$ cat config.mk
export PLATFORM = asap7
export DESIGN_NAME = dmem_arbiter
export DESIGN_NICKNAME = d
export VERILOG_FILES = /design/src/rtl/dmem_arb_pkg.sv /design/src/rtl/dmem_arbiter.sv
export SDC_FILE = /design/constraint.sdc
export NUM_CORES = 1
export LEC_CHECK = 0
export ABC_AREA = 1
export BUFFER_PORTS_ARGS = -buffer_cell BUFx3_ASAP7_75t_R
export CORE_AREA = 0.8 0.8 7.9 8.1
export CORNER = TC
export DETAILED_ROUTE_END_ITERATION = 12
export DIE_AREA = 0 0 8.7 8.9
export PLACE_DENSITY = 0.76
export SLEW_MARGIN = 0
export SYNTH_ARGS = -nofsm -noshare
export SYNTH_HDL_FRONTEND = slang
export SYNTH_SLANG_ARGS = --single-unit
$ cat constraint.sdc
# times in ps, capacitances in fF
create_clock -name clk -period 230 [get_ports clk]
set_clock_uncertainty 5 [all_clocks]
set_input_delay 11.5 -clock clk [delete_from_list [all_inputs] [get_ports clk]]
set_output_delay 11.5 -clock clk [all_outputs]
set_load 2 [all_outputs]
$ cat src/rtl/dmem_arb_pkg.sv
// Shared types and default sizing for the data-memory arbiter.
package dmem_arb_pkg;

  typedef enum logic {ARB_CORE, ARB_HOST} arb_state_t;

  localparam int DEF_AW       = 8;
  localparam int DEF_DW       = 8;
  localparam int DEF_MAX_WAIT = 4;

endpackage

$ cat src/rtl/dmem_arbiter.sv
// Core-favoured two-port arbiter for dat_mem; a bounded wait counter
// guarantees the host a grant even under back-to-back core traffic.
module dmem_arbiter
  import dmem_arb_pkg::*;
#(
  parameter int AW       = DEF_AW,
  parameter int DW       = DEF_DW,
  parameter int MAX_WAIT = DEF_MAX_WAIT
) (
  input  logic          clk,
  input  logic          reset,
  input  logic          core_req,
  input  logic          core_we,
  input  logic [AW-1:0] core_addr,
  input  logic [DW-1:0] core_wdata,
  output logic [DW-1:0] core_rdata,
  output logic          core_stall,
  input  logic          host_req,
  input  logic          host_we,
  input  logic [AW-1:0] host_addr,
  input  logic [DW-1:0] host_wdata,
  input  logic          host_lock,
  output logic          host_gnt,
  output logic [DW-1:0] host_rdata,
  output logic          host_rvalid,
  output logic [AW-1:0] mem_addr,
  output logic          mem_wr_en,
  output logic [DW-1:0] mem_dat_in,
  input  logic [DW-1:0] mem_dat_out,
  output logic [7:0]    conflict_cnt
);

  localparam int WCW = $clog2(MAX_WAIT + 1);
  localparam logic [WCW:0] MAX_W = MAX_WAIT[WCW:0];

  arb_state_t    state_q, state_d;
  logic [WCW-1:0] wait_cnt_q, wait_cnt_d;
  logic [WCW:0]   wait_inc;
  logic [DW-1:0]  host_rdata_q, host_rdata_d;
  logic           host_rvalid_q, host_rvalid_d;
  logic [7:0]     conflict_cnt_q, conflict_cnt_d;

  always_comb begin
    state_d        = state_q;
    wait_cnt_d     = wait_cnt_q;
    host_rdata_d   = host_rdata_q;
    host_rvalid_d  = 1'b0;
    mem_addr       = core_addr;
    mem_dat_in     = core_wdata;
    mem_wr_en      = 1'b0;
    core_rdata     = '0;
    core_stall     = 1'b0;
    host_gnt       = 1'b0;
    wait_inc       = {1'b0, wait_cnt_q} + {{WCW{1'b0}}, 1'b1};

    case (state_q)
      ARB_CORE: begin
        mem_wr_en  = core_req & core_we;
        core_rdata = mem_dat_out;
        if (!host_req) begin
          wait_cnt_d = '0;
        end else if (!core_req || wait_inc == MAX_W) begin
          state_d    = ARB_HOST;
          wait_cnt_d = '0;
        end else begin
          wait_cnt_d = wait_inc[WCW-1:0];
        end
      end
      ARB_HOST: begin
        host_gnt   = 1'b1;
        mem_addr   = host_addr;
        mem_dat_in = host_wdata;
        mem_wr_en  = host_req & host_we;
        core_stall = core_req;
        if (host_req && !host_we) begin
          host_rdata_d  = mem_dat_out;
          host_rvalid_d = 1'b1;
        end
        if (!(host_req && host_lock)) state_d = ARB_HOST == state_d ? ARB_CORE : state_d;
      end
      default: state_d = ARB_CORE;
    endcase

    // Reset masks side effects even if the state register still says ARB_HOST.
    if (reset) begin
      mem_wr_en  = 1'b0;
      core_stall = 1'b0;
      host_gnt   = 1'b0;
    end

    conflict_cnt_d = (core_stall && conflict_cnt_q != 8'hFF) ? conflict_cnt_q + 8'd1
                                                             : conflict_cnt_q;
  end

  always_ff @(posedge clk) begin
    if (reset) begin
      state_q        <= ARB_CORE;
      wait_cnt_q     <= '0;
      host_rdata_q   <= '0;
      host_rvalid_q  <= 1'b0;
      conflict_cnt_q <= '0;
    end else begin
      state_q        <= state_d;
      wait_cnt_q     <= wait_cnt_d;
      host_rdata_q   <= host_rdata_d;
      host_rvalid_q  <= host_rvalid_d;
      conflict_cnt_q <= conflict_cnt_d;
    end
  end

  assign host_rdata   = host_rdata_q;
  assign host_rvalid  = host_rvalid_q;
  assign conflict_cnt = conflict_cnt_q;

endmodule

# Yosys cells after proc, flatten, opt, wreduce, memory -nomap -nowiden

Index checks and enable logic that the tools add are counted.

Add/subtract/negate cells: 2
Equal/unequal tests: 2
Mux-type cells: 16
Bitwise gates (word level): 3
Reductions and logical operators: 8

Operators with widths:

| operator            | count |
|---|---|
| $mux 8              | 3 |
| $mux 1              | 9 |
| $add 8x1->8 const B | 1 |
| $ne 8x8->1 const B  | 1 |
| $mux 3              | 2 |
| $add 3x1->4 const B | 1 |
| $eq 4x3->1 const B  | 1 |
| $pmux 1 s2          | 2 |
| $logic_and 1x1->1   | 3 |
| $and 1x1->1         | 2 |
| $logic_not 1->1     | 2 |
| $reduce_and 2->1    | 1 |
| $reduce_or 2->1     | 1 |
| $logic_or 1x1->1    | 1 |
| $not 1->1           | 1 |

Register bits: 21
Input port bits: 47
Output and inout port bits: 44
Logic and storage cells: 36

# Depth between registers and ports, before layout

Gate-level depths: netlist of run 1.

Depth after elaboration: 6
Gate-level depth with buffers: 7
Mapped depth without buffers: 6

# Least setup slack after synthesis of run 1

Ideal clock, no wire load.

Path type: flip-flop to flip-flop
From: reg conflict_cnt_q[0], in the netlist conflict_cnt[0]
To: reg conflict_cnt_q[6], in the netlist conflict_cnt[6]
Library setup time: 20.5 ps
Arrival time: 213.1 ps
Setup slack: -8.6 ps
Cell stages (with the launch flop): 7
Buffers on the path: 0
Period minus slack after synthesis: 238.6 ps
Cells stage by stage: DFFHQNx1 > NOR2x1 > NAND2x1 > NOR2x1 > NAND2x1 > AOI21x1 > NOR2x2

Word-level cells in the longest chain between the ends: 2
Elaborated cells on any way between the ends: 3

RTL lines:

| item                                                | RTL line            | RTL |
|---|---|---|
| start: declaration                                  | dmem_arbiter.sv:41  | `logic [7:0] conflict_cnt_q, conflict_cnt_d;` |
| start signal: assignment                            | dmem_arbiter.sv:107 | `conflict_cnt_q <= conflict_cnt_d;` |
| branches (longest 2 deep; another with $add 8x1->8) | -                   |  |

Parallel ways; which one is timed is not known.
A chain may end at the register's enable or synchronous reset.

# Worst setup path after layout of run 1

From: reg state_q
To: out mem_addr[0]

Word-level cells in the longest chain between the ends: 1

RTL lines:

| item                     | RTL line            | RTL |
|---|---|---|
| start: declaration       | dmem_arbiter.sv:36  | `arb_state_t state_q, state_d;` |
| start signal: assignment | dmem_arbiter.sv:103 | `state_q <= state_d;` |
| $mux 8                   | dmem_arbiter.sv:56  | `case (state_q)` |
| end: declaration         | dmem_arbiter.sv:26  | `output logic [AW-1:0] mem_addr,` |

Every way passes these cells.

==> results of run 1 <==
per-layer routing:
metal  global-route usage, %  vias up  routed length [um]
M1                         -      805                   -
M2                      15.5      946                 164
M3                      16.8      112                 225
M4                      3.44       52                  53
M5                      3.38        0                  40
M6                         0        0                   0
M7                         0        -                   0
repair_timing:
action | in CTS | in global routing
endpoints found under the hold margin | 14 | 0
gates resized for setup | 25 | 6
hold buffers | 26 | 0
pin swaps | 6 | 2
gates cloned | 2 | 0
setup endpoints to repair | 21 | 25
setup buffers | 3 | 1
power by group through the flow:
stage          Clock [W]  Combinational (W)  Sequential, W
2_1_floorplan          0          0.0000509       0.000123
3_3_place_gp           0          0.0000898       0.000123
3_5_place_dp           0          0.0000904       0.000123
4_1_cts        0.0000669           0.000107       0.000118
5_1_grt        0.0000712           0.000113       0.000118
6_report       0.0000661           0.000109       0.000118
metrics by stage:
stage                     utilization [%]  total power [W]  std cells  area (um2)  setup WS, ps
after floorplan                         -         0.000174        172        20.0          2.01
after global placement               57.4         0.000213        319        29.6          23.0
after detailed placement             57.4         0.000213        319        29.6          19.4
after CTS                            64.9         0.000292        354        33.5         -19.3
after global routing                 65.6         0.000303        355        33.8         -28.2
final                                65.6         0.000293        355        33.8         -19.4
flip-flops by register name, summed over array words and instances (netlist names):
register	flops
wait_cnt_q	3
host_rvalid	1
state_q	1
host_rdata	8
conflict_cnt	8
worst min-delay path, stage by stage:
cell and delay [ps]:
BUFx2_ASAP7_75t_R 13, BUFx3_ASAP7_75t_R 19, OA211x2_ASAP7_75t_R 24, NOR2x1_ASAP7_75t_R 9
synth_stat cells:
cell type             number
INVx1_ASAP7_75t_R         26
NAND2x2_ASAP7_75t_R        1
OAI21x1_ASAP7_75t_R       14
OA211x2_ASAP7_75t_R        2
OA21x2_ASAP7_75t_R         5
NOR2x2_ASAP7_75t_R         2
NOR2x1_ASAP7_75t_R        11
NAND3x1_ASAP7_75t_R        2
AOI21x1_ASAP7_75t_R       17
BUFx6f_ASAP7_75t_R         1
BUFx3_ASAP7_75t_R          1
BUFx2_ASAP7_75t_R          6
AND3x1_ASAP7_75t_R         2
AO22x1_ASAP7_75t_R         1
INVx5_ASAP7_75t_R          1
XOR2x2_ASAP7_75t_R         1
NAND2x1_ASAP7_75t_R        9
AOI211x1_ASAP7_75t_R       1
AO21x1_ASAP7_75t_R        19
OR3x1_ASAP7_75t_R          1
AND2x2_ASAP7_75t_R        27
DFFHQNx1_ASAP7_75t_R      21
BUFx12f_ASAP7_75t_R        1
layout make-up:
cell class / count / area share [%]
inverter: 27 / 3.71
timing repair buffer: 134 / 35.7
sequential: 21 / 18.1
multi-input combinational: 115 / 36.6
clock buffer: 4 / 1.25
tap: 54 / 4.65
worst max-delay path by stage:
stage,start,endpoint,slack [ps],cells after the start
floorplan,conflict_cnt[0],conflict_cnt[6],2,6
global placement,conflict_cnt[1],conflict_cnt[6],23,5
detailed placement,conflict_cnt[1],conflict_cnt[6],19,6
CTS,state_q,mem_dat_in[5],-19,5
global route,state_q,mem_addr[7],-28,5
finish,state_q,mem_addr[0],-19,5
cell families (layout without fill, tap and decap cells):
family | count (synthesis) | count (layout) | share of synthesized area (%)
buf+inv | 36 | 165 | 10.9
xor+xnor | 1 | 1 | 0.805
simple gates | 55 | 55 | 25.8
compound gates | 59 | 59 | 31.8
flops | 21 | 21 | 30.7
==> results_dict.tcl, run 1 <==
set metrics [dict create \
    ys_seq_area_share_pct 30.7 \
    netlist_top_cells_area "DFFHQNx1_ASAP7_75t_R 31%, AND2x2_ASAP7_75t_R 12%, AOI21x1_ASAP7_75t_R 10%" \
    overflow 0 \
    crit_path_start_kind "flop" \
    timing.final.ws_setup_ps -19.4 \
    die_boundary_width_um 8.70 \
    synth_top_cell_by_area "DFFHQNx1_ASAP7_75t_R" \
    final_common_cell "BUFx3_ASAP7_75t_R" \
    synth_top_cell_area_share_pct 30.7 \
    internal-power_w 0.000214 \
    die_y_extent_um 8.90 \
    worst_setup_path_end_kind "output pin" \
    post_drt_wl_per_cell_um 1.36 \
    r2r_start "state_q" \
    final_cell_mix "96 x BUFx3_ASAP7_75t_R, 30 x BUFx2_ASAP7_75t_R, 25 x INVx1_ASAP7_75t_R" \
    cellPowerDensity_nw_per_um2 8650 \
    worst_skew_pair_later_pin_latency_ps 47 \
    synth_net_count 219 \
    min-delay-start "core_req" \
    totalNegativeSetupSlack_ps -387 \
    leakagePower_nw 34.8 \
    cts_htree_levels 1 \
    layout_worst_path_cycle_share_pct 108 \
    slowest_delay_ps 71 \
    power_frac_seq_pct 40.3 \
    hold_path.class "in -> reg" \
    worst_slew_pin_slew_ps 78.7 \
    finalHoldWorstSlack_ps 4.99 \
    clk_pin_slew_worst_paths_ps 39 \
    report.final.setup_viol 25 \
    whs_path_depth 4 \
    ys.warnings.count 1 \
    top_level_ports 91 \
    antenna_cells 0 \
    multiInputGateArea_um2 12.4 \
    postRouteAntennaNets 0 \
    mean_syn_cell_area_um2 0.116 \
    detail_route.drc_violations 0 \
    total_routed_length_um 483 \
    grt_pass1_wl_um 818 \
    fill_cells 282 \
    crit_fanout 8 \
    regToRegEndpoint "host_rdata[7]" \
    slew_headroom_pct 75.4 \
    starting_density_of_the_core_pct 38.6 \
    detail_route.first_pass.iterations 2 \
    core_um2 51.6 \
    initialDrtViolationCount 12 \
    pwr-share-comb_pct 37.1 \
    timing.critical_path.required_ps 214 \
    signed_area_change_from_the_synthesized_netlist_to_the_final_layout_pct 69.9 \
    max_clock_freq_ghz 4.01 \
    maxCapViolCount 0 \
    share_clk_of_total_power_pct 22.6 \
    synth.lib_cells_used.distinct 23 \
    hold_viol_final 0 \
    arrival_ps 233 \
    reg2reg_depth 5 \
    port_buffers 90 \
    post_synth_inst_count 172 \
    regToRegSetupSlack_ps 14 \
    num_vias 1915 \
    timing_worst_setup_path_type "reg -> out" \
    design.final.nets 349 \
    synth_seq_cells 21 \
    via_per_inst 5.39 \
    worstPathBufferInverterCount 3 \
    crit_chain "BUFx6f -> BUFx12f -> AND2x2 -> AO21x1 -> BUFx3" \
    outcome "complete, but fails checks" \
    dpl_hpwl_um 378 \
    worst_hold_path.endpoint "state_q" \
    finalWeightedCongestion 0.499 \
    switching_power_total_w 0.0000784 \
    register_area_um2 6.12 \
    cts.path.max_buffers 2 \
    rows 27 \
    gr-usage-all-layers_pct 8.05 \
    layout-drive-gt1-share_pct 59.5 \
    clock_root_buffer "BUFx2_ASAP7_75t_R" \
    critical-path-top-delay-family "flip-flops" \
    power.share.switching_pct 26.8 \
    cpMaxStageDelayCell "DFFHQNx1_ASAP7_75t_R" \
    die-area_um2 77.4 \
    netlist_area_um2 19.9 \
    cts_made_buffers 3 \
    setup_repair_after_global_routing_missed_its_margin "true" \
    final-max-slew-violation-count 0 \
    clock_sinks 21 \
    maximum_number_of_pins_on_one_net_before_global_route_repair 13 \
    tritoncts "done" \
    vdd_ir_drop_max_mv 2.63 \
    period_needed_ps 249 \
    failed_checks "setup timing" \
    first_global_vias 1981 \
]
(Power assumes the default switching activity.)
==> run 2: changes to the inputs <==
ABC_AREA = default   (was 1)
CORE_AREA = 0.8 0.8 7.4 7.6   (was 0.8 0.8 7.9 8.1)
DIE_AREA = 0 0 8.2 8.4   (was 0 0 8.7 8.9)
PLACE_DENSITY = 0.78   (was 0.76)
clock period = 270 ps   (was 230 ps; I/O delays follow)
==> run 2 against run 1 <==
The run now ends clean. Register-to-register slack improved by 23 ps. Clock power fell by 36%. Total power fell by 30%. Sequential power is 20% lower. Die area is 11% lower. Critical path type unchanged. Critical endpoint is now mem_wr_en. Highest routed layer unchanged.
==> results_dict.tcl, run 2 <==
set metrics [dict create \
    outcome "complete, no violations" \
    detail_route.first_pass.iterations 2 \
    placed_cells 297 \
    hold_path.class "in -> reg" \
    postRouteAntennaNets 0 \
    port_buffers 90 \
    starting_density_of_the_core_pct 40.7 \
    signed_area_change_from_the_synthesized_netlist_to_the_final_layout_pct 58.8 \
    crit_chain "BUFx6f -> BUFx3 -> AND3x1 -> OA21x2 -> BUFx3" \
    total_routed_length_um 425 \
    final_common_cell "BUFx3_ASAP7_75t_R" \
    tritoncts "done" \
    final_cell_mix "99 x BUFx3_ASAP7_75t_R, 25 x AND2x2_ASAP7_75t_R, 23 x INVx1_ASAP7_75t_R" \
    die_y_extent_um 8.40 \
    clock_root_buffer "BUFx2_ASAP7_75t_R" \
    crit_fanout 11 \
    register_area_um2 6.14 \
    die_boundary_width_um 8.20 \
    final-max-slew-violation-count 0 \
    mean_syn_cell_area_um2 0.113 \
    grt_pass1_wl_um 698 \
    arrival_ps 230 \
    maximum_number_of_pins_on_one_net_before_global_route_repair 18 \
    ys_seq_area_share_pct 33.8 \
    netlist_area_um2 18.1 \
    layoutNonFillerInstCount 316 \
    setup_repair_after_global_routing_missed_its_margin "false" \
    design.final.nets 314 \
    ys_async_sr_fraction_pct 0 \
    num_vias 1757 \
    finalWeightedCongestion 0.511 \
    ys_dominant_reg_cell "DFFHQNx1_ASAP7_75t_R" \
    worst_setup_path_end_kind "output pin" \
    antenna_cells 0 \
    timing_worst_setup_path_type "reg -> out" \
    slew_headroom_pct 67.6 \
    synth.lib_cells_used.distinct 23 \
    synth_top_cell_by_area "DFFHQNx1_ASAP7_75t_R" \
    totalNegativeSetupSlack_ps 0 \
    first_global_vias 1815 \
    initialDrtViolationCount 31 \
    m3RoutedLength_um 194 \
    report.final.setup_viol 0 \
    cts.path.max_buffers 2 \
    overflow 0 \
    clk_pin_slew_worst_paths_ps 35 \
    max_clock_freq_ghz 4.02 \
    cellPowerDensity_nw_per_um2 7100 \
    critPathMostFrequentCell "BUFx3_ASAP7_75t_R" \
    timing.critical_path.required_ps 252 \
    slowest_delay_ps 68 \
    wl_m4_um 35 \
    top_level_ports 91 \
    layout_worst_path_cycle_share_pct 92.1 \
    synth_seq_cells 21 \
    maxCapViolCount 0 \
    vdd_ir_drop_max_mv 2.60 \
    synth_net_count 207 \
    period_needed_ps 249 \
    leakagePower_nw 29.2 \
    cts_htree_levels 1 \
    gr-usage-all-layers_pct 7.87 \
    die-area_um2 68.9 \
    hold_viol_final 0 \
    post_synth_inst_count 160 \
    layout-drive-gt1-share_pct 62.8 \
    fill_cells 238 \
    netlist_top_cells_area "DFFHQNx1_ASAP7_75t_R 34%, AND2x2_ASAP7_75t_R 12%, AO21x1_ASAP7_75t_R 9.7%" \
    crit_path_start_kind "flop" \
    cts_made_buffers 3 \
    synth_top_cell_area_share_pct 33.8 \
    cpMaxStageDelayCell "DFFHQNx2_ASAP7_75t_R" \
    post_drt_wl_per_cell_um 1.34 \
    dpl_hpwl_um 347 \
    yosys.cell_count.top_type "AND2x2_ASAP7_75t_R" \
    multiInputGateArea_um2 10.1 \
    worst_slew_pin_slew_ps 104 \
    m2Wirelength_um 132 \
    worst_skew_pair_later_pin_latency_ps 46 \
    synth_commonest_cells "25 x AND2x2_ASAP7_75t_R, 23 x INVx1_ASAP7_75t_R, 21 x DFFHQNx1_ASAP7_75t_R" \
    clock_sinks 21 \
    detail_route.drc_violations 0 \
    ys.warnings.count 1 \
    core_um2 44.5 \
    via_per_inst 5.56 \
    rows 25 \
]
[run 2: cell type report]
type	count	area share, %
multi-input combinational	105	35.1
sequential	21	21.4
inverter	23	3.50
tap	50	5.07
clock buffer	4	1.01
timing repair buffer	113	33.9
[run 2: path summary, 6_finish.rpt]
path | from | to | slack (ps) | depth (start not counted)
setup / recovery | state_q | mem_wr_en | 21 | 5
hold / removal | mem_dat_out[1] | host_rdata[1] | 4 | 3
setup reg to reg | conflict_cnt[2] | conflict_cnt[6] | 37 | 4
hold reg to reg | wait_cnt_q[2] | wait_cnt_q[2] | 49 | 1
[run 2: metrics by stage]
stage                     setup WS, ps  total power [W]  hold WS (ps)  cell area, um2  utilization, %
after CTS                         3.57         0.000205          2.70            28.5            64.1
after detailed placement          37.1         0.000162          33.5            27.3            61.3
final                             21.2         0.000204          4.35            28.7            64.6
after floorplan                   36.7         0.000130          26.2            18.1               -
after global placement            39.8         0.000162          33.5            27.3            61.3
after global routing              11.0         0.000211         0.658            28.7            64.6
[run 2: cell families after synthesis]
family | synth area share (%)
AND/OR/NAND/NOR | 31.8
AO/OA/AOI/OAI | 23.9
buffers and inverters | 10.4
flip-flops | 33.8
[run 2: per-layer routing]
metal  track usage (%)  up-vias  share of wire, %
M1                   -      737                 -
M2                13.7      829                31
M3                16.3      119                46
M4                3.13       72               8.2
M5                5.53        0                15
M6                   0        0                 0
M7                   0        -                 0
[run 2: repair_timing]
item | 4_1_cts | 5_1_grt
pin swaps | 0 | 0
hold endpoints to repair | 14 | 0
setup endpoints to repair | 16 | 16
setup buffers | 0 | 2
resized for setup | 1 | 0
hold buffers | 13 | 0
[run 2: where the power goes]
| part | leakage [nW] | switching, W | internal, W |
|---|---|---|---|
| sequential | 4.67 | 0.00000129 | 0.0000935 |
| clock | 0.273 | 0.0000271 | 0.0000152 |
| combinational | 24.2 | 0.0000249 | 0.0000422 |
[run 2: critical path, delay by kind of cell, from the launching register on]
| kind | cells | cell delay, ps |
|---|---|---|
| buf+inv | 3 | 67 |
| flops | 1 | 68 |
| compound gates | 1 | 21 |
| simple gates | 1 | 27 |
==> run 3: changes to the inputs <==
CORE_AREA = 0.8 0.8 9.5 9.7   (was 0.8 0.8 7.4 7.6)
DIE_AREA = 0 0 10.3 10.5   (was 0 0 8.2 8.4)
PLACE_DENSITY = default   (was 0.78)
==> run 3 against run 2 <==
Via count is 0.34% higher. Sequential power about the same. Routed wire length up 8.0%. Combinational power is essentially flat. Count of clock-buffer cells in the layout did not move. Clock power rose by 32%. Global-route usage decreased by 2.6 points. Largest cell class unchanged. Highest routed layer unchanged.
==> results_dict.tcl, run 3 (synthesis results as in run 2) <==
set metrics [dict create \
    finalWeightedCongestion 0.518 \
    crit_fanout 18 \
    grt_pass1_wl_um 743 \
    totalNegativeSetupSlack_ps 0 \
    cts_made_buffers 3 \
    timing.critical_path.required_ps 252 \
    rows 32 \
    postRouteAntennaNets 0 \
    outcome "complete, no violations" \
    clk_pin_slew_worst_paths_ps 35 \
    signed_area_change_from_the_synthesized_netlist_to_the_final_layout_pct 60.6 \
    starting_density_of_the_core_pct 24.2 \
    worst_skew_pair_later_pin_latency_ps 46 \
    report.final.setup_viol 0 \
    worst_setup_path_end_kind "output pin" \
    worst_slew_pin_slew_ps 103 \
    gr-usage-all-layers_pct 5.22 \
    slowest_delay_ps 62 \
    final-max-slew-violation-count 0 \
    port_buffers 90 \
    overflow 0 \
    timing.final.ws_setup_ps 15.2 \
    num_vias 1763 \
    tritoncts "done" \
    first_global_vias 1796 \
    layout-drive-gt1-share_pct 62.4 \
    die_y_extent_um 10.5 \
    place_area_um2 27.6 \
    leakagePower_nw 28.9 \
    cpMaxStageDelayCell "DFFHQNx1_ASAP7_75t_R" \
    dpl_hpwl_um 382 \
    total_routed_length_um 459 \
    cellPowerDensity_nw_per_um2 7470 \
    design.final.nets 311 \
    cts_htree_levels 1 \
    antenna_cells 0 \
    detail_route.first_pass.iterations 2 \
    final_cell_mix "95 x BUFx3_ASAP7_75t_R, 25 x AND2x2_ASAP7_75t_R, 22 x INVx1_ASAP7_75t_R" \
    crit_chain "BUFx4f -> INVx3 -> BUFx6f -> AO21x1 -> BUFx3" \
    post_cts_setup_buffer_count 0 \
    slew_headroom_pct 67.7 \
    detail_route.drc_violations 0 \
    dp_slack_ps 37.2 \
    cts.path.max_buffers 2 \
    setup_repair_after_global_routing_missed_its_margin "false" \
    core_um2 74.6 \
    max_clock_freq_ghz 3.92 \
    vdd_ir_drop_max_mv 2.70 \
    die_boundary_width_um 10.3 \
    maximum_number_of_pins_on_one_net_before_global_route_repair 19 \
    hold_viol_final 0 \
    period_needed_ps 255 \
    finalCoreUtilization_pct 38.9 \
    hold_path.class "in -> reg" \
    initialDrtViolationCount 37 \
    crit_path_start_kind "flop" \
    top_level_ports 91 \
    maxCapViolCount 0 \
    timing_worst_setup_path_type "reg -> out" \
    post_drt_wl_per_cell_um 1.40 \
    final_common_cell "BUFx3_ASAP7_75t_R" \
    via_per_inst 5.39 \
    arrival_ps 236 \
    final_cell_area_um2 29.1 \
    clock_sinks 21 \
    die-area_um2 108 \
    clock_root_buffer "BUFx2_ASAP7_75t_R" \
    layout_worst_path_cycle_share_pct 94.4 \
]
[run 3: power breakdown]
| part | leakage, nW | total [W] | switching, W | internal [W] |
|---|---|---|---|---|
| sequential | 4.62 | 0.0000946 | 0.00000122 | 0.0000933 |
| combinational | 23.8 | 0.0000668 | 0.0000250 | 0.0000418 |
| clock | 0.512 | 0.0000558 | 0.0000288 | 0.0000270 |
| total | 28.9 | 0.000217 | 0.0000550 | 0.000162 |
[run 3: area by class of cell]
type / instances / area [um2]
timing repair buffer: 110 / 9.52
clock buffer: 4 / 0.423
fill: 408 / 45.6
multi-input combinational: 105 / 10.1
sequential: 21 / 6.12
inverter: 23 / 1.04
tap: 64 / 1.87
[run 3: critical path, delay by kind of cell, from the launching register on]
family                 cells  cell delay, ps
DFF                        1              62
buffers and inverters      4              98
AOI/OAI and AO/OA          1              24
[run 3: path summary, 6_finish.rpt]
| path | start | to | slack, ps | cells after the start |
|---|---|---|---|---|
| worst max-delay path | state_q | mem_addr[2] | 15 | 5 |
| worst min register to register | wait_cnt_q[2] | wait_cnt_q[2] | 49 | 1 |
| worst min-delay path | core_req | wait_cnt_q[0] | 1 | 3 |
| worst max register to register | conflict_cnt[2] | conflict_cnt[6] | 37 | 4 |
[run 3: timing repair]
action / in CTS / in global routing
endpoints found under the hold margin: 14 / 1
gates resized for setup: 1 / 2
hold buffers: 12 / 1
endpoints found under the setup margin: 14 / 14
[run 3: per-stage QoR]
stage	hold WS (ps)	cells	power, W
CTS	0.144	326	0.000219
global placement	33.6	310	0.000163
detailed placement	32.9	310	0.000163
global route	0.214	327	0.000223
finish	1.31	327	0.000217
floorplan	26.2	160	0.000130
[run 3: layer usage]
metal	up-vias	GRT usage, %	wire (um)
M2	854	9.85	160
M7	-	0	0
M5	0	3.30	54
M3	105	10.5	219
M4	73	1.87	26
M6	0	0	0
M1	731	-	-
